This run uses the ASAP7 PDK with modified .lib files. The gates' delay, capacitance and power values were changed, so the results differ from those of the original ASAP7. The other PDK files (.lef, .gds, wire RC) are unchanged.

===== src/rtl/adc_pipe_pkg.sv =====
// adc_pipe_pkg: shared state enum, stage-count derivation, default widths and fill-depth helper
package adc_pipe_pkg;
    localparam int NUM_BITS_PER_STAGE = 1;
    localparam int REDUNDANCY = 1;
    localparam int BITS_ADC_STAGE = NUM_BITS_PER_STAGE + REDUNDANCY;
    localparam int DEF_NUM_BITS = 3;
    // the last stage resolves the non-redundant bits; the rest are split over pipeline stages
    localparam int DEF_NUM_STAGES = (DEF_NUM_BITS - (BITS_ADC_STAGE - REDUNDANCY)) / NUM_BITS_PER_STAGE;
    localparam int DEF_PHASE_W = 4;
    typedef enum logic [2:0] {IDLE, P1, G1, P2, G2} state_t;
    // one result emerges per phi1/phi2 pair, so a stage pair costs one discarded capture
    function automatic int fill_depth(input int stages);
        return stages / 2;
    endfunction
endpackage


===== src/rtl/adc_pipe_ctrl_if.sv =====
// adc_pipe_ctrl_if: conversion result handshake (master: sample, valid out / ready in)
interface adc_pipe_ctrl_if #(parameter int NUM_BITS = adc_pipe_pkg::DEF_NUM_BITS);
    logic [NUM_BITS-1:0] sample;
    logic valid;
    logic ready;
    modport master (output sample, valid, input ready);
    modport slave (input sample, valid, output ready);
endinterface


===== src/rtl/adc_pipe_phase_gen.sv =====
// adc_pipe_phase_gen: non-overlapping phi1/phi2 generator
// ports: clk_i, reset_i, en_i, t_phase_i/t_gap_i (0 means 1) in; phi1_o, phi2_o, cap_o (last cycle of capture phase), busy_o out
module adc_pipe_phase_gen
    import adc_pipe_pkg::*;
#(
    parameter int NUM_STAGES = DEF_NUM_STAGES,
    parameter int PHASE_W = DEF_PHASE_W
) (
    input  logic               clk_i,
    input  logic               reset_i,
    input  logic               en_i,
    input  logic [PHASE_W-1:0] t_phase_i,
    input  logic [PHASE_W-1:0] t_gap_i,
    output logic               phi1_o,
    output logic               phi2_o,
    output logic               cap_o,
    output logic               busy_o
);
    localparam state_t CAP_ST = (NUM_STAGES % 2 == 0) ? P1 : P2;
    state_t r_state;
    logic [PHASE_W-1:0] r_cnt, r_tp, r_tg;
    logic r_phi1, r_phi2;
    logic [PHASE_W-1:0] w_tp, w_tg, w_lim;
    logic w_end, w_start;
    assign w_tp = (t_phase_i == '0) ? PHASE_W'(1) : t_phase_i;
    assign w_tg = (t_gap_i == '0) ? PHASE_W'(1) : t_gap_i;
    assign w_lim = (r_state == P1 || r_state == P2) ? r_tp : r_tg;
    assign w_end = r_cnt == w_lim - PHASE_W'(1);
    assign w_start = en_i && (r_state == IDLE || (r_state == G2 && w_end));
    assign phi1_o = r_phi1;
    assign phi2_o = r_phi2;
    assign cap_o = (r_state == CAP_ST) && w_end;
    assign busy_o = r_state != IDLE;
    always_ff @(posedge clk_i) begin
        if (reset_i) begin
            r_state <= IDLE;
            r_cnt <= '0;
            r_tp <= '0;
            r_tg <= '0;
            r_phi1 <= 1'b0;
            r_phi2 <= 1'b0;
        end else begin
            r_cnt <= (w_end || r_state == IDLE) ? '0 : r_cnt + PHASE_W'(1);
            if (w_start) begin
                r_tp <= w_tp;
                r_tg <= w_tg;
            end
            case (r_state)
                IDLE: if (en_i) begin r_state <= P1; r_phi1 <= 1'b1; end
                P1: if (w_end) begin r_state <= G1; r_phi1 <= 1'b0; end
                G1: if (w_end) begin r_state <= P2; r_phi2 <= 1'b1; end
                P2: if (w_end) begin r_state <= G2; r_phi2 <= 1'b0; end
                G2: if (w_end) begin r_state <= en_i ? P1 : IDLE; r_phi1 <= en_i; end
                default: r_state <= IDLE;
            endcase
        end
    end
endmodule


===== src/rtl/adc_pipe_ctrl.sv =====
// adc_pipe_ctrl: pipelined ADC phase control with pipeline-fill discard, result capture and handshake
// ports: clk_i, reset_i, en_i, t_phase_i, t_gap_i, d_enc_i, clr_ovr_i in; phi1_o, phi2_o, overrun_o, busy_o out; out_if result handshake
module adc_pipe_ctrl
    import adc_pipe_pkg::*;
#(
    parameter int NUM_BITS = DEF_NUM_BITS,
    parameter int NUM_STAGES = DEF_NUM_STAGES,
    parameter int PHASE_W = DEF_PHASE_W
) (
    input  logic                  clk_i,
    input  logic                  reset_i,
    input  logic                  en_i,
    input  logic [PHASE_W-1:0]    t_phase_i,
    input  logic [PHASE_W-1:0]    t_gap_i,
    output logic                  phi1_o,
    output logic                  phi2_o,
    input  logic [NUM_BITS-1:0]   d_enc_i,
    input  logic                  clr_ovr_i,
    output logic                  overrun_o,
    output logic                  busy_o,
    adc_pipe_ctrl_if.master       out_if
);
    localparam int FILL = fill_depth(NUM_STAGES);
    logic w_cap, w_busy, w_filled, w_take;
    logic [7:0] r_fill;
    logic [NUM_BITS-1:0] r_sample;
    logic r_valid, r_ovr;
    adc_pipe_phase_gen #(.NUM_STAGES(NUM_STAGES), .PHASE_W(PHASE_W)) u_phase_gen (
        .clk_i(clk_i),
        .reset_i(reset_i),
        .en_i(en_i),
        .t_phase_i(t_phase_i),
        .t_gap_i(t_gap_i),
        .phi1_o(phi1_o),
        .phi2_o(phi2_o),
        .cap_o(w_cap),
        .busy_o(w_busy)
    );
    assign w_filled = r_fill >= 8'(FILL);
    assign w_take = w_cap && w_filled;
    assign out_if.sample = r_sample;
    assign out_if.valid = r_valid;
    assign overrun_o = r_ovr;
    assign busy_o = w_busy;
    always_ff @(posedge clk_i) begin
        if (reset_i) begin
            r_fill <= '0;
            r_sample <= '0;
            r_valid <= 1'b0;
            r_ovr <= 1'b0;
        end else begin
            // idle clears the fill count so every restart discards the stale pipeline contents
            r_fill <= !w_busy ? '0 : (w_cap && !w_filled) ? r_fill + 8'd1 : r_fill;
            r_sample <= (w_take && (!r_valid || out_if.ready)) ? d_enc_i : r_sample;
            r_valid <= w_take ? 1'b1 : out_if.ready ? 1'b0 : r_valid;
            // a lost sample outranks a simultaneous clear
            r_ovr <= (w_take && r_valid && !out_if.ready) || (r_ovr && !clr_ovr_i);
        end
    end
endmodule


===== src/flat_wrapper.sv =====
// flat-port wrapper written by rule: the top's interface ports become plain ports
module adc_pipe_ctrl_flat import adc_pipe_pkg::*;
#(
    parameter int NUM_BITS = DEF_NUM_BITS,
    parameter int NUM_STAGES = DEF_NUM_STAGES,
    parameter int PHASE_W = DEF_PHASE_W
)
  (clk_i, reset_i, en_i, t_phase_i, t_gap_i, phi1_o, phi2_o, d_enc_i, clr_ovr_i, overrun_o, busy_o, out_if_sample, out_if_valid, out_if_ready);
  adc_pipe_ctrl_if #(.NUM_BITS(NUM_BITS)) out_if_i ();
  input  logic clk_i;
  input  logic reset_i;
  input  logic en_i;
  input  logic [PHASE_W-1:0] t_phase_i;
  input  logic [PHASE_W-1:0] t_gap_i;
  output logic phi1_o;
  output logic phi2_o;
  input  logic [NUM_BITS-1:0] d_enc_i;
  input  logic clr_ovr_i;
  output logic overrun_o;
  output logic busy_o;
  output wire logic [$bits(out_if_i.sample)-1:0] out_if_sample;
  output wire logic [$bits(out_if_i.valid)-1:0] out_if_valid;
  input wire logic [$bits(out_if_i.ready)-1:0] out_if_ready;
  assign out_if_sample = out_if_i.sample;
  assign out_if_valid = out_if_i.valid;
  assign out_if_i.ready = out_if_ready;
  adc_pipe_ctrl #(.NUM_BITS(NUM_BITS), .NUM_STAGES(NUM_STAGES), .PHASE_W(PHASE_W)) u_core (.clk_i(clk_i), .reset_i(reset_i), .en_i(en_i), .t_phase_i(t_phase_i), .t_gap_i(t_gap_i), .phi1_o(phi1_o), .phi2_o(phi2_o), .d_enc_i(d_enc_i), .clr_ovr_i(clr_ovr_i), .overrun_o(overrun_o), .busy_o(busy_o), .out_if(out_if_i));
endmodule

===== config.mk =====
export PLATFORM = asap7
export DESIGN_NAME = adc_pipe_ctrl_flat
export DESIGN_NICKNAME = d
export VERILOG_FILES = /design/src/rtl/adc_pipe_pkg.sv /design/src/rtl/adc_pipe_ctrl_if.sv /design/src/rtl/adc_pipe_phase_gen.sv /design/src/rtl/adc_pipe_ctrl.sv /design/src/flat_wrapper.sv
export SDC_FILE = /design/constraint.sdc
export NUM_CORES = 1
export LEC_CHECK = 0
export CAP_MARGIN = 10
export CORE_AREA = 1.2 1.2 8.2 8.4
export CORNER = WC
export DETAILED_ROUTE_END_ITERATION = 8
export DIE_AREA = 0 0 9.4 9.6
export DONT_BUFFER_PORTS = 1
export PLACE_DENSITY = 0.69
export SYNTH_ARGS = -nofsm -noshare
export SYNTH_HDL_FRONTEND = slang
export SYNTH_SLANG_ARGS = --single-unit
export TNS_END_PERCENT = 5
export WC_NLDM_LIB_FILES = /design/modified/asap7sc7p5t_AO_RVT_SS_nldm_211120.lib /design/modified/asap7sc7p5t_INVBUF_RVT_SS_nldm_220122.lib /design/modified/asap7sc7p5t_OA_RVT_SS_nldm_211120.lib /design/modified/asap7sc7p5t_SIMPLE_RVT_SS_nldm_211120.lib /design/modified/asap7sc7p5t_SEQ_RVT_SS_nldm_220123.lib

===== constraint.sdc =====
# times in ps, capacitances in fF
create_clock -name clk_i -period 863 [get_ports clk_i]
set_input_delay 86.3 -clock clk_i [delete_from_list [all_inputs] [get_ports clk_i]]
set_output_delay 86.3 -clock clk_i [all_outputs]
set_load 3 [all_outputs]

===== asap7_excerpts/config.mk =====
# Excerpt of asap7/config.mk
# The design's config.mk overrides what is set with ?=.
export DONT_USE_CELLS          = *x1p*_ASAP7* *xp*_ASAP7*
export DONT_USE_CELLS          += SDF* ICG*
export PLACE_DENSITY ?= 0.60
export MIN_ROUTING_LAYER       ?= M2
export MIN_CLK_ROUTING_LAYER   ?= M4
export MAX_ROUTING_LAYER       ?= M7

===== asap7_excerpts/tech.lef =====
# Excerpt of asap7/lef/asap7_tech_1x_201209.lef
LAYER M1
  TYPE ROUTING ;
  DIRECTION VERTICAL ;
  PITCH 0.036 ;
  WIDTH 0.018 ;
END M1
LAYER M2
  TYPE ROUTING ;
  DIRECTION HORIZONTAL ;
  WIDTH 0.018 ;
  PITCH 0.045 0.036 ;
END M2
LAYER M3
  TYPE ROUTING ;
  DIRECTION VERTICAL ;
  PITCH 0.036 ;
  WIDTH 0.018 ;
END M3
LAYER M4
  TYPE ROUTING ;
  DIRECTION HORIZONTAL ;
  PITCH 0.048 ;
  WIDTH 0.024 ;
END M4
LAYER M5
  TYPE ROUTING ;
  DIRECTION VERTICAL ;
  PITCH 0.048 ;
  WIDTH 0.024 ;
END M5
LAYER M6
  TYPE ROUTING ;
  DIRECTION HORIZONTAL ;
  PITCH 0.064 ;
  WIDTH 0.032 ;
END M6
LAYER M7
  TYPE ROUTING ;
  DIRECTION VERTICAL ;
  PITCH 0.064 ;
  WIDTH 0.032 ;
  TYPE ROUTING ;
  DIRECTION VERTICAL ;
END M7
# Excerpt of asap7/lef/asap7sc7p5t_28_R_1x_220121a.lef
SITE asap7sc7p5t
  CLASS CORE ;
  SIZE 0.054 BY 0.270 ;
END asap7sc7p5t

===== asap7_excerpts/setRC.tcl =====
# Excerpt of asap7/setRC.tcl
# kohm/um and fF/um, for estimates until the routed wires are extracted.
set_layer_rc -layer M2 -resistance 4.62311E-02 -capacitance 1.84542E-01
set_layer_rc -layer M3 -resistance 3.63251E-02 -capacitance 1.53955E-01
set_layer_rc -layer M4 -resistance 2.03083E-02 -capacitance 1.89434E-01
set_layer_rc -layer M5 -resistance 1.93005E-02 -capacitance 1.71593E-01
set_layer_rc -layer M6 -resistance 1.18619E-02 -capacitance 1.76146E-01
set_layer_rc -layer M7 -resistance 1.25311E-02 -capacitance 1.47030E-01
set_wire_rc -signal -resistance 3.23151E-02 -capacitance 1.73323E-01
set_wire_rc -clock -resistance 5.13971E-02 -capacitance 1.44549E-01

===== asap7_excerpts/modified/cells.lib =====
/* modified .lib: these are not the original PDK's values */
/* An excerpt, not the whole library; the values are the modified ones that the flow read. Cells:
   for some kinds of gate, the type with the most instances after synthesis of run 1. Some cells of
   the worst setup path after layout of run 1 are included. Some of that path's arcs have their
   delay table, with only the index points near the path's slews and loads. The other tables are
   samples, cut to their first index points. All files have the units and conditions of the first.
   Everything else is left out. */
/* /design/modified/asap7sc7p5t_AO_RVT_SS_nldm_211120.lib (modified) */
library (asap7sc7p5t_AO_RVT_SS_nldm_211120) {
  delay_model : table_lookup;
  capacitive_load_unit (1,ff);
  leakage_power_unit : "1pW";
  time_unit : "1ps";
  voltage_unit : "1V";
  input_threshold_pct_fall : 50;
  input_threshold_pct_rise : 50;
  nom_voltage : 0.63;
  output_threshold_pct_fall : 50;
  output_threshold_pct_rise : 50;
  slew_lower_threshold_pct_fall : 10;
  slew_lower_threshold_pct_rise : 10;
  slew_upper_threshold_pct_fall : 90;
  slew_upper_threshold_pct_rise : 90;
  lu_table_template (delay_template_7x7_x1) {
    variable_1 : input_net_transition;
    variable_2 : total_output_net_capacitance;
  }
  cell (AOI211x1_ASAP7_75t_R) {
    area : 0.17496;
    leakage_power () {
      value : 751.572;
    }
    pin (Y) {
      direction : output;
      function : "(!A1 * !B * !C) + (!A2 * !B * !C)";
      timing () {
        related_pin : "A1";
        timing_sense : negative_unate;
        timing_type : combinational;
        cell_rise (delay_template_7x7_x1) {
          index_1 ("5, 10");
          index_2 ("0.72, 1.44, 2.88");
          values ( \
            "21.0148, 28.3521, 42.965", \
            "22.5041, 29.8473, 44.4705" \
          );
        }
      }
    }
    pin (A1) {
      direction : input;
      capacitance : 1.03459;
    }
    pin (A2) {
      direction : input;
      capacitance : 1.14629;
    }
    pin (B) {
      direction : input;
      capacitance : 1.11536;
    }
    pin (C) {
      direction : input;
      capacitance : 1.23;
    }
  }
}
/* /design/modified/asap7sc7p5t_INVBUF_RVT_SS_nldm_220122.lib (modified) */
library (asap7sc7p5t_INVBUF_RVT_SS_nldm_211120) {
  lu_table_template (delay_template_7x7_x1) {
    variable_1 : input_net_transition;
    variable_2 : total_output_net_capacitance;
  }
  power_lut_template (power_template_7x7_x1) {
    variable_1 : input_transition_time;
    variable_2 : total_output_net_capacitance;
  }
  cell (BUFx2_ASAP7_75t_R) {
    area : 0.0729;
    leakage_power () {
      value : 1357.85;
    }
    pin (Y) {
      direction : output;
      function : "A";
    }
    pin (A) {
      direction : input;
      capacitance : 0.7091;
    }
  }
  cell (BUFx6f_ASAP7_75t_R) {
    area : 0.1458;
    pin (Y) {
      direction : output;
      function : "A";
      timing () {
        related_pin : "A";
        timing_sense : positive_unate;
        timing_type : combinational;
        cell_rise (delay_template_7x7_x1) {
          index_1 ("80, 160");
          index_2 ("5.76, 11.52, 23.04");
          values ( \
            "55.068, 63.2947, 78.5873", \
            "71.1581, 79.6342, 94.9752" \
          );
        }
      }
    }
    pin (A) {
      direction : input;
      capacitance : 1.56694;
    }
  }
  cell (INVx1_ASAP7_75t_R) {
    area : 0.04374;
    leakage_power () {
      value : 551.583;
    }
    pin (Y) {
      direction : output;
      function : "!A";
      timing () {
        related_pin : "A";
        timing_sense : negative_unate;
        timing_type : combinational;
        cell_fall (delay_template_7x7_x1) {
          index_1 ("40, 80, 160, 320");
          index_2 ("1.44, 2.88, 5.76");
          values ( \
            "33.6529, 45.6516, 65.5977", \
            "46.1245, 62.9598, 87.7219", \
            "62.7338, 85.9321, 121.081", \
            "85.0849, 117.679, 166.782" \
          );
        }
      }
      internal_power () {
        related_pin : "A";
        rise_power (power_template_7x7_x1) {
          index_1 ("5, 10, 20");
          index_2 ("0.72, 1.44, 2.88");
          values ( \
            "0.0661561, 0.0671774, 0.0679034", \
            "0.0642649, 0.0657206, 0.0665764", \
            "0.062098, 0.0631044, 0.0641769" \
          );
        }
      }
    }
    pin (A) {
      direction : input;
      capacitance : 0.700307;
    }
  }
}
/* /design/modified/asap7sc7p5t_OA_RVT_SS_nldm_211120.lib (modified) */
library (asap7sc7p5t_OA_RVT_SS_nldm_211120) {
  lu_table_template (delay_template_7x7_x1) {
    variable_1 : input_net_transition;
    variable_2 : total_output_net_capacitance;
  }
  power_lut_template (power_template_7x7_x1) {
    variable_1 : input_transition_time;
    variable_2 : total_output_net_capacitance;
  }
  cell (OA211x2_ASAP7_75t_R) {
    area : 0.11664;
    leakage_power () {
      value : 2020.25;
    }
    pin (Y) {
      direction : output;
      function : "(A1 * B * C) + (A2 * B * C)";
      timing () {
        related_pin : "A2";
        timing_sense : positive_unate;
        timing_type : combinational;
        cell_rise (delay_template_7x7_x1) {
          index_1 ("10, 20, 40");
          index_2 ("1.44, 2.88");
          values ( \
            "57.5715, 67.2245", \
            "61.8961, 71.5434", \
            "71.2564, 80.8779" \
          );
        }
      }
      internal_power () {
        related_pin : "C";
        when : "(!A1 * A2 * B)";
        rise_power (power_template_7x7_x1) {
          index_1 ("5, 10");
          index_2 ("1.44, 2.88, 5.76");
          values ( \
            "0.121131, 0.124306, 0.128819", \
            "0.120562, 0.123745, 0.128301" \
          );
        }
      }
    }
    pin (A1) {
      direction : input;
      capacitance : 0.466094;
    }
    pin (A2) {
      direction : input;
      capacitance : 0.495845;
    }
    pin (B) {
      direction : input;
      capacitance : 0.37589;
    }
    pin (C) {
      direction : input;
      capacitance : 0.386411;
    }
  }
}
/* /design/modified/asap7sc7p5t_SIMPLE_RVT_SS_nldm_211120.lib (modified) */
library (asap7sc7p5t_SIMPLE_RVT_SS_nldm_211120) {
  lu_table_template (delay_template_7x7_x1) {
    variable_1 : input_net_transition;
    variable_2 : total_output_net_capacitance;
  }
  cell (AND4x1_ASAP7_75t_R) {
    area : 0.10206;
    leakage_power () {
      value : 1203.56;
    }
    pin (Y) {
      direction : output;
      function : "(A * B * C * D)";
    }
    pin (A) {
      direction : input;
      capacitance : 0.591775;
    }
    pin (B) {
      direction : input;
      capacitance : 0.546707;
    }
    pin (C) {
      direction : input;
      capacitance : 0.542821;
    }
    pin (D) {
      direction : input;
      capacitance : 0.563335;
    }
  }
  cell (AND5x1_ASAP7_75t_R) {
    area : 0.11664;
    pin (Y) {
      direction : output;
      function : "(A * B * C * D * E)";
      timing () {
        related_pin : "C";
        timing_sense : positive_unate;
        timing_type : combinational;
        cell_rise (delay_template_7x7_x1) {
          index_1 ("40, 80, 160");
          index_2 ("5.76, 11.52, 23.04");
          values ( \
            "103.559, 143.97, 223.062", \
            "111.439, 151.852, 230.974", \
            "124.388, 165.359, 244.601" \
          );
        }
      }
    }
    pin (A) {
      direction : input;
      capacitance : 0.514696;
    }
    pin (B) {
      direction : input;
      capacitance : 0.463402;
    }
    pin (C) {
      direction : input;
      capacitance : 0.461985;
    }
    pin (D) {
      direction : input;
      capacitance : 0.461677;
    }
    pin (E) {
      direction : input;
      capacitance : 0.502359;
    }
  }
  cell (NAND2x1_ASAP7_75t_R) {
    area : 0.08748;
    leakage_power () {
      value : 550.746;
    }
    pin (Y) {
      direction : output;
      function : "(!A) + (!B)";
      timing () {
        related_pin : "A";
        timing_sense : negative_unate;
        timing_type : combinational;
        cell_rise (delay_template_7x7_x1) {
          index_1 ("5, 10, 20");
          index_2 ("0.72, 1.44");
          values ( \
            "17.6626, 23.2631", \
            "19.6026, 25.2513", \
            "23.777, 29.3913" \
          );
        }
      }
    }
    pin (A) {
      direction : input;
      capacitance : 0.924899;
    }
    pin (B) {
      direction : input;
      capacitance : 0.924444;
    }
  }
  cell (NOR2x1_ASAP7_75t_R) {
    area : 0.08748;
    leakage_power () {
      value : 1257.85;
    }
    pin (Y) {
      direction : output;
      function : "(!A * !B)";
    }
    pin (A) {
      direction : input;
      capacitance : 1.22227;
    }
    pin (B) {
      direction : input;
      capacitance : 1.24235;
    }
  }
  cell (NOR3x1_ASAP7_75t_R) {
    area : 0.16038;
    pin (Y) {
      direction : output;
      function : "(!A * !B * !C)";
      timing () {
        related_pin : "B";
        timing_sense : negative_unate;
        timing_type : combinational;
        cell_rise (delay_template_7x7_x1) {
          index_1 ("20, 40, 80");
          index_2 ("0.72, 1.44");
          values ( \
            "36.3676, 44.5977", \
            "42.8139, 52.4004", \
            "50.0213, 61.992" \
          );
        }
      }
    }
    pin (A) {
      direction : input;
      capacitance : 1.60764;
    }
    pin (B) {
      direction : input;
      capacitance : 1.55838;
    }
    pin (C) {
      direction : input;
      capacitance : 1.49972;
    }
  }
  cell (OR3x1_ASAP7_75t_R) {
    area : 0.08748;
    leakage_power () {
      value : 624.905;
    }
    pin (Y) {
      direction : output;
      function : "(A) + (B) + (C)";
    }
    pin (A) {
      direction : input;
      capacitance : 0.532704;
    }
    pin (B) {
      direction : input;
      capacitance : 0.495576;
    }
    pin (C) {
      direction : input;
      capacitance : 0.496081;
    }
  }
  cell (OR4x1_ASAP7_75t_R) {
    area : 0.10206;
    pin (Y) {
      direction : output;
      function : "(A) + (B) + (C) + (D)";
      timing () {
        related_pin : "A";
        timing_sense : positive_unate;
        timing_type : combinational;
        cell_fall (delay_template_7x7_x1) {
          index_1 ("10, 20, 40");
          index_2 ("1.44, 2.88, 5.76");
          values ( \
            "55.2722, 65.0675, 81.2713", \
            "56.9135, 66.7166, 82.9625", \
            "61.6269, 71.4107, 87.6317" \
          );
        }
      }
    }
    pin (A) {
      direction : input;
      capacitance : 0.537368;
    }
    pin (B) {
      direction : input;
      capacitance : 0.494584;
    }
    pin (C) {
      direction : input;
      capacitance : 0.490677;
    }
    pin (D) {
      direction : input;
      capacitance : 0.509198;
    }
  }
  cell (XNOR2x1_ASAP7_75t_R) {
    area : 0.17496;
    leakage_power () {
      value : 2060.65;
    }
    pin (Y) {
      direction : output;
      function : "(A * B) + (!A * !B)";
      timing () {
        related_pin : "A";
        timing_sense : positive_unate;
        timing_type : combinational;
        when : "B";
        cell_rise (delay_template_7x7_x1) {
          index_1 ("5, 10, 20");
          index_2 ("0.72, 1.44");
          values ( \
            "35.6451, 39.94", \
            "37.457, 41.6523", \
            "41.7928, 45.8333" \
          );
        }
      }
    }
    pin (A) {
      direction : input;
      capacitance : 1.64386;
    }
    pin (B) {
      direction : input;
      capacitance : 1.65427;
    }
  }
}
/* /design/modified/asap7sc7p5t_SEQ_RVT_SS_nldm_220123.lib (modified) */
library (asap7sc7p5t_SEQ_RVT_SS_nldm_220123) {
  lu_table_template (delay_template_7x7) {
    variable_1 : input_net_transition;
    variable_2 : total_output_net_capacitance;
  }
  power_lut_template (passive_power_template_7x1) {
    variable_1 : input_transition_time;
  }
  cell (DFFHQNx1_ASAP7_75t_R) {
    area : 0.2916;
    leakage_power () {
      value : 2361.18;
    }
    pin (QN) {
      direction : output;
      function : "IQN";
      timing () {
        related_pin : "CLK";
        timing_sense : non_unate;
        timing_type : rising_edge;
        cell_rise (delay_template_7x7) {
          index_1 ("40, 80");
          index_2 ("2.88, 5.76, 11.52");
          values ( \
            "169.209, 204.466, 267.925", \
            "186.516, 221.776, 285.219" \
          );
        }
      }
    }
    pin (CLK) {
      direction : input;
      capacitance : 0.585096;
      internal_power () {
        when : "(!D * !QN)";
        fall_power (passive_power_template_7x1) {
          index_1 ("5, 10");
          values ( \
            "0.496432, 0.494119" \
          );
        }
      }
    }
    pin (D) {
      direction : input;
      capacitance : 0.687391;
    }
    ff (IQN,IQNN) {
      clocked_on : "CLK";
      next_state : "!D";
    }
  }
}

(results with the modified .lib)
# Use of the excerpt's cells after synthesis of run 1
# synth_cells_by_type
cell	count	total_area_um2
DFFHQNx1	30	8.748
INVx1	30	1.312
OA211x2	21	2.449
BUFx2	14	1.021
AND4x1	12	1.225
NOR2x1	11	0.962
AOI211x1	6	1.050
OR3x1	5	0.437
NAND2x1	4	0.350
OR4x1	3	0.306
XNOR2x1	2	0.350
AND5x1	2	0.233
NOR3x1	1	0.160
BUFx6f	1	0.146
other types (17)	47	4.972
total	189	23.722

# Worst setup path after layout of run 1, arc by arc
# Loads are pin plus wire capacitance. Wire resistance can move a delay away from a plain table lookup.
# layout_path_start
kind	reg2reg
launch_clk_at_ps	101.0
# layout_arcs
cell	arc	edge_in_out	wire_delay_in_ps	input_slew_ps	load_cap_fF	cell_delay_ps	out_arrival_ps
DFFHQNx1	CLK->QN	rise->rise	0.0	62.5	3.86	190.7	291.7
INVx1	A->Y	rise->fall	0.4	122.9	1.89	61.3	353.5
OA211x2	C->Y	fall->fall	0.1	68.8	0.67	112.0	465.6
OR4x1	A->Y	fall->fall	0.1	31.5	2.30	65.4	531.2
NOR3x1	B->Y	fall->rise	0.1	38.2	0.60	40.6	571.9
OA211x2	A1->Y	rise->rise	0.0	61.9	7.05	113.2	685.1
BUFx6f	A->Y	rise->rise	0.9	93.9	15.83	70.6	756.6
AND5x1	C->Y	rise->rise	3.8	58.0	0.63	71.1	831.6
OA211x2	A2->Y	rise->rise	0.1	29.6	0.85	62.4	894.0
# layout_path_end
arrival_time_ps	894.1
t_required_ps	931.5
slack_ps	37.4

(results with the modified .lib)
==> impl_metrics.toml, run 1 <==
[timing]
fin_setup_tns_ps = 0
rsz0062_at_grt = "no"
worstMarginPinSlew_ps = 240
fmax_ghz = 1.21
relSlewSlack_pct = 24.9
hold_viol = 0
worst_clock_skew_ps = 10.2
period_share_pct = 95.7
finalCriticalPeriod_ps = 826
slew_viol_final = 0
setup_viol = 0

[critical_path]
reg2reg_slack_ps = 37
crit_type = "flop to flop"
r2r_cells = 8
reg2reg_to = "u_core.r_fill[0]"
reg2reg_from = "u_core.u_phase_gen.r_cnt[1]"
cp.arrival_ps = 894
crit_fanout = 18
startpoint_type = "flop"
end_kind = "flop"
cp_data_required_time_ps = 932

[clock_network]
postCtsSetupRepairBufs = 0
clock_latency_ps = 102
ctsLongestPathBuffers = 2
htreeDepth = 2
cts_buffers = 5
cts_sinks = 30
clk_pin_slew_worst_paths_ps = 63
ctsResizeCount = 0
root_buffer = "BUFx2"
cts_hold_buf = 5
cts_tree = "done"

[drt]
drt_iter0_drc = 37
vias = 1596
route.detailed.drc = 0
drt_pass1_iterations = 2
antenna_left = 0
vias_per_cell = 6.71
wire_per_inst_um = 1.63
totalWireLength_um = 388

[status]
outcome = "finished, final reports clean"

[die]
die_x_um = 9.40
die_y_um = 9.60
die-area_um2 = 90.2
rows = 26
io_pins = 24
initial_core_util_pct = 48.9
design.core.area_um2 = 48.5

[placement]
placedInstanceArea_um2 = 24.1
dp_hpwl_um = 293
port_buffers = 0
gp_congestion = 0.501

[synthesis]
yosys_register_bits = 30
syn_nets = 205
synth_cell_types = 31
netlist_instances = 189
synth_area_leaders = "DFFHQNx1 (37%), OA211x2 (10%), INVx1 (5.5%)"
syn_area_um2 = 23.7
yosysTopAreaCell = "DFFHQNx1"
ys.warnings.count = 1
yosysSeqAreaShare_pct = 36.9
synth_top_area_share_pct = 36.9
syn_area_per_cell_um2 = 0.126

[power_and_ir_drop]
ir_drop_mv = 0.713
power_density_nw_per_um2 = 3320
leakage_nw = 222

[min_path]
hold_class = "input pin to flop"
hp-start = "t_phase_i[0]"
hold_path_end = "u_core.u_phase_gen.r_tp[0]"
min_path_cells = 3

[cells_and_area]
drive_above_1_share_pct = 30.6
area_delta_synth_final_pct = 5.90
diodes = 0
nNetsFinal = 202
nFillCells = 266
post-route-util_pct = 51.8
stdcell_area_um2 = 25.1

[global_routing]
grt_pass1_vias = 1488
grt_max_degree = 26
grt_pass1_wl_um = 649
overflow = 0
grt_usage_pct = 5.63

[job]
maxCapViolCount = 0
cell usage after synthesis:
cell type and n:
OA31x2 1, AOI21x1 3, XNOR2x2 1, NAND2x1 4, NOR2x1 11, DFFHQNx1 30
XOR2x2 1, AOI211x1 6, NOR3x1 1, AO21x1 6, OA211x2 21, AND2x2 6
OR2x2 3, BUFx2 14, BUFx6f 1, XNOR2x1 2, AOI221x1 2, OR4x1 3
BUFx3 3, OR3x1 5, INVx4 1, AND5x1 2, INVx2 1, OA22x2 1
OA21x2 5, INVx1 30, AND3x1 10, OAI21x1 1, AO221x1 1, NAND3x1 1
AND4x1 12
layout make-up:
class / instances / area, um2 / share of cell area, %
Clock buffer: 6 / 0.539 / 2.15
Clock inverter: 1 / 0.0875 / 0.348
Inverter: 32 / 1.46 / 5.80
Multi-Input combinational cell: 109 / 12.1 / 48.1
Sequential cell: 30 / 8.76 / 34.9
Tap cell: 52 / 1.52 / 6.04
Timing Repair Buffer: 8 / 0.671 / 2.67
layer usage:
metal / global-route usage (%) / wire, um / vias to the layer above
M5: 2.56 / 21 / 0
M2: 12.0 / 147 / 843
M7: 0 / 0 / -
M3: 10.2 / 178 / 94
M6: 0 / 0 / 0
M4: 2.90 / 41 / 18
M1: - / - / 641
flip-flops by register name, indices dropped and copies added (netlist names), 3 cells and up:
register and flops:
u_core.r_fill 8, u_core.u_phase_gen.r_cnt 4, u_core.u_phase_gen.r_tg 4, u_core.u_phase_gen.r_tp 4
u_core.out_if.sample 3, u_core.u_phase_gen.r_state 3
how the worst max path moves through the flow:
stage,start,end,slack [ps],depth (start not counted)
after floorplan,u_core.u_phase_gen.r_state[2],u_core.out_if.sample[0],27,10
after global placement,u_core.u_phase_gen.r_state[0],u_core.u_phase_gen.r_cnt[2],62,8
after detailed placement,u_core.u_phase_gen.r_state[0],u_core.u_phase_gen.r_tp[1],54,7
after CTS,u_core.u_phase_gen.r_state[0],u_core.u_phase_gen.r_cnt[2],37,8
after global routing,u_core.u_phase_gen.r_state[0],u_core.u_phase_gen.r_tg[1],7,7
final,u_core.u_phase_gen.r_cnt[1],u_core.r_fill[0],37,8
critical path, cell delays in order, from the launching register on:
cell and delay [ps]:
DFFHQNx1 191, INVx1 61, OA211x2 112, OR4x1 65, NOR3x1 41, OA211x2 113, BUFx6f 71, AND5x1 71
OA211x2 62
report_power, final:
| part | internal [mW] | leakage [nW] | switching [mW] |
|---|---|---|---|
| Clock | 0.00909 | 6.87 | 0.0134 |
| Sequential | 0.0386 | 59.4 | 0.00205 |
| Combinational | 0.00826 | 156 | 0.0119 |
metrics by stage:
step / power, mW / instances / setup WS [ps] / hold WS, ps
6_report: 0.0834 / 238 / 37.4 / 10.6
5_1_grt: 0.0863 / 238 / 7.08 / 7.51
4_1_cts: 0.0838 / 238 / 37.2 / 8.42
3_5_place_dp: 0.0619 / 226 / 54.0 / 74.0
3_3_place_gp: 0.0616 / 226 / 61.8 / 72.9
2_1_floorplan: 0.0617 / 189 / 26.7 / 129
logic make-up after synthesis:
| family | synth area share (%) |
|---|---|
| xor gates and xnor gates | 2.83 |
| buffers and inverters | 12.2 |
| DFF | 36.9 |
| and+or+nand+nor | 23.2 |
| AOI/OAI and AO/OA | 25.0 |
cells in the final DEF (no fill, tap or decap), types with 3 or more instances in the layout:
cell type / n
BUFx2: 11
AOI211x1: 6
AOI21x1: 3
OA211x2: 21
NOR2x1: 11
OR4x1: 3
AO21x1: 6
OR3x1: 5
AND2x2: 6
INVx1: 30
AND4x1: 12
AND3x1: 10
OR2x2: 3
DFFHQNx1: 29
OA21x2: 5
NAND2x1: 4
Note: power is estimated with default switching activity, not from simulation.
==> inputs of run 2 (changes only) <==
- CAP_MARGIN: 10 -> default
- GPL_TIMING_DRIVEN: default -> 0
(results with the modified .lib)
==> impl_metrics.toml, run 2 (synthesis gave the netlist of run 1 again) <==
[global_routing]
overflow = 0
grt_pass1_wl_um = 691
grt_max_degree = 11
grt_usage_pct = 6.03
grt_pass1_vias = 1602

[cells_and_area]
largest_reg_flops = 8
stdcell_count = 254
regMostFlops = "u_core.r_fill"
drive_above_1_share_pct = 36.6
diodes = 0
nNetsFinal = 217
layout_common_cells = "INVx1 (30), DFFHQNx1 (29), BUFx2 (23)"
final_common_cell = "INVx1"
area_delta_synth_final_pct = 12.5

[die]
design.core.area_um2 = 48.5
io_pins = 24
rows = 26
die_x_um = 9.40
initial_core_util_pct = 48.9
die-area_um2 = 90.2
die_y_um = 9.60

[drt]
wl_m3_um = 194
totalWireLength_um = 413
antenna_left = 0
drt_pass1_iterations = 3
drt_iter0_drc = 30
route.m4.wl_um = 42
top_layer_used = "M5"
vias_per_cell = 6.60
wire_per_inst_um = 1.63
m2Wirelength_um = 158
route.detailed.drc = 0
vias = 1676

[timing]
slew_viol_final = 0
hold_viol = 0
rsz0062_at_grt = "no"
relSlewSlack_pct = 28.3
worst_clock_skew_ps = 11.0
finalCriticalPeriod_ps = 842
fmax_ghz = 1.19
worstMarginPinSlew_ps = 229
setup_viol = 0
setup_ws_ps = 20.9
period_share_pct = 97.6

[job]
maxCapViolCount = 0

[clock_network]
clk_pin_slew_worst_paths_ps = 67
root_buffer = "BUFx2"
clock_latency_ps = 105
cts_tree = "done"
cts_sinks = 30
ctsLongestPathBuffers = 2
cts_buffers = 5
htreeDepth = 2

[critical_path]
critPathBufInv = 4
crit_fanout = 10
crit_type = "flop to flop"
slowest_delay_ps = 208
end_kind = "flop"
path_common_cell = "OA211x2"
cp_slowest_cell = "DFFHQNx2"
path_cells = "INVx4 -> OA211x2 -> OA22x2 -> XNOR2x1 -> OA211x2 -> BUFx6f -> BUFx2 -> NAND2x2 -> OA211x2 -> BUFx2"
cp.arrival_ps = 919
cp_data_required_time_ps = 940
startpoint_type = "flop"
crit_family = "compound AO/OA/AOI/OAI gates"

[placement]
pre_cts_ws_ps = -23.4
dp_cells = 241
gp_congestion = 0.502
port_buffers = 0
dp_hpwl_um = 317

[power_and_ir_drop]
power_uw = 96.1
ir_drop_mv = 0.915
leakage_nw = 250
power_density_nw_per_um2 = 3600

[status]
outcome = "finished, final reports clean"

[min_path]
hold_class = "input pin to flop"
==> run 2: tightest hold or removal path, cell delays in order <==
cell and delay (ps):
INVx1 9, AND3x1 39, AOI221x1 27
==> run 2: per-layer routing <==
| layer | vias up | global-route usage, % |
|---|---|---|
| M7 | - | 0 |
| M6 | 0 | 0 |
| M5 | 0 | 2.12 |
| M4 | 24 | 2.95 |
| M3 | 97 | 11.5 |
| M2 | 883 | 12.8 |
| M1 | 672 | - |
==> run 2: final timing paths <==
| kind | startpoint | endpoint | slack (ps) | depth (start not counted) |
|---|---|---|---|---|
| setup reg to reg | u_core.u_phase_gen.r_state[2] | u_core.out_if.sample[0] | 21 | 10 |
| setup / recovery | u_core.u_phase_gen.r_state[2] | u_core.out_if.sample[0] | 21 | 10 |
| hold reg to reg | u_core.u_phase_gen.r_tp[3] | u_core.u_phase_gen.r_tp[3] | 151 | 1 |
| hold / removal | t_phase_i[0] | u_core.u_phase_gen.r_tp[0] | 7 | 3 |
==> run 2: final cells by class <==
| type | instances | area (um2) |
|---|---|---|
| fill | 258 | 21.8 |
| multi-input combinational | 109 | 12.1 |
| sequential | 30 | 8.76 |
| tap | 52 | 1.52 |
| inverter | 32 | 1.46 |
| buffer | 18 | 1.44 |
| clock buffer | 8 | 1.01 |
| timing repair buffer | 5 | 0.365 |
==> run 2: timing repair <==
action,CTS,global route
hold buffers,1,0
resized for setup,1,2
endpoints found under the hold margin,1,0
setup buffers,1,3
setup endpoints to repair,15,10
pin swaps,0,0
==> run 2: report_power, final <==
part           leakage, nW  switching (mW)  total [mW]  internal, mW
sequential            59.4         0.00192      0.0406        0.0386
combinational          178          0.0128      0.0225       0.00955
clock                 12.9          0.0146      0.0330        0.0184
==> run 2: through the flow <==
step	cell area (um2)	setup TNS [ps]	hold WS, ps	util [%]
after floorplan	23.7	0	129	-
after detailed placement	25.2	-70.0	131	52.0
after CTS	26.4	0	5.09	54.4
final	26.7	0	7.36	55.0
after global placement	25.2	-48.6	132	52.0
after global routing	26.7	0	3.08	55.0
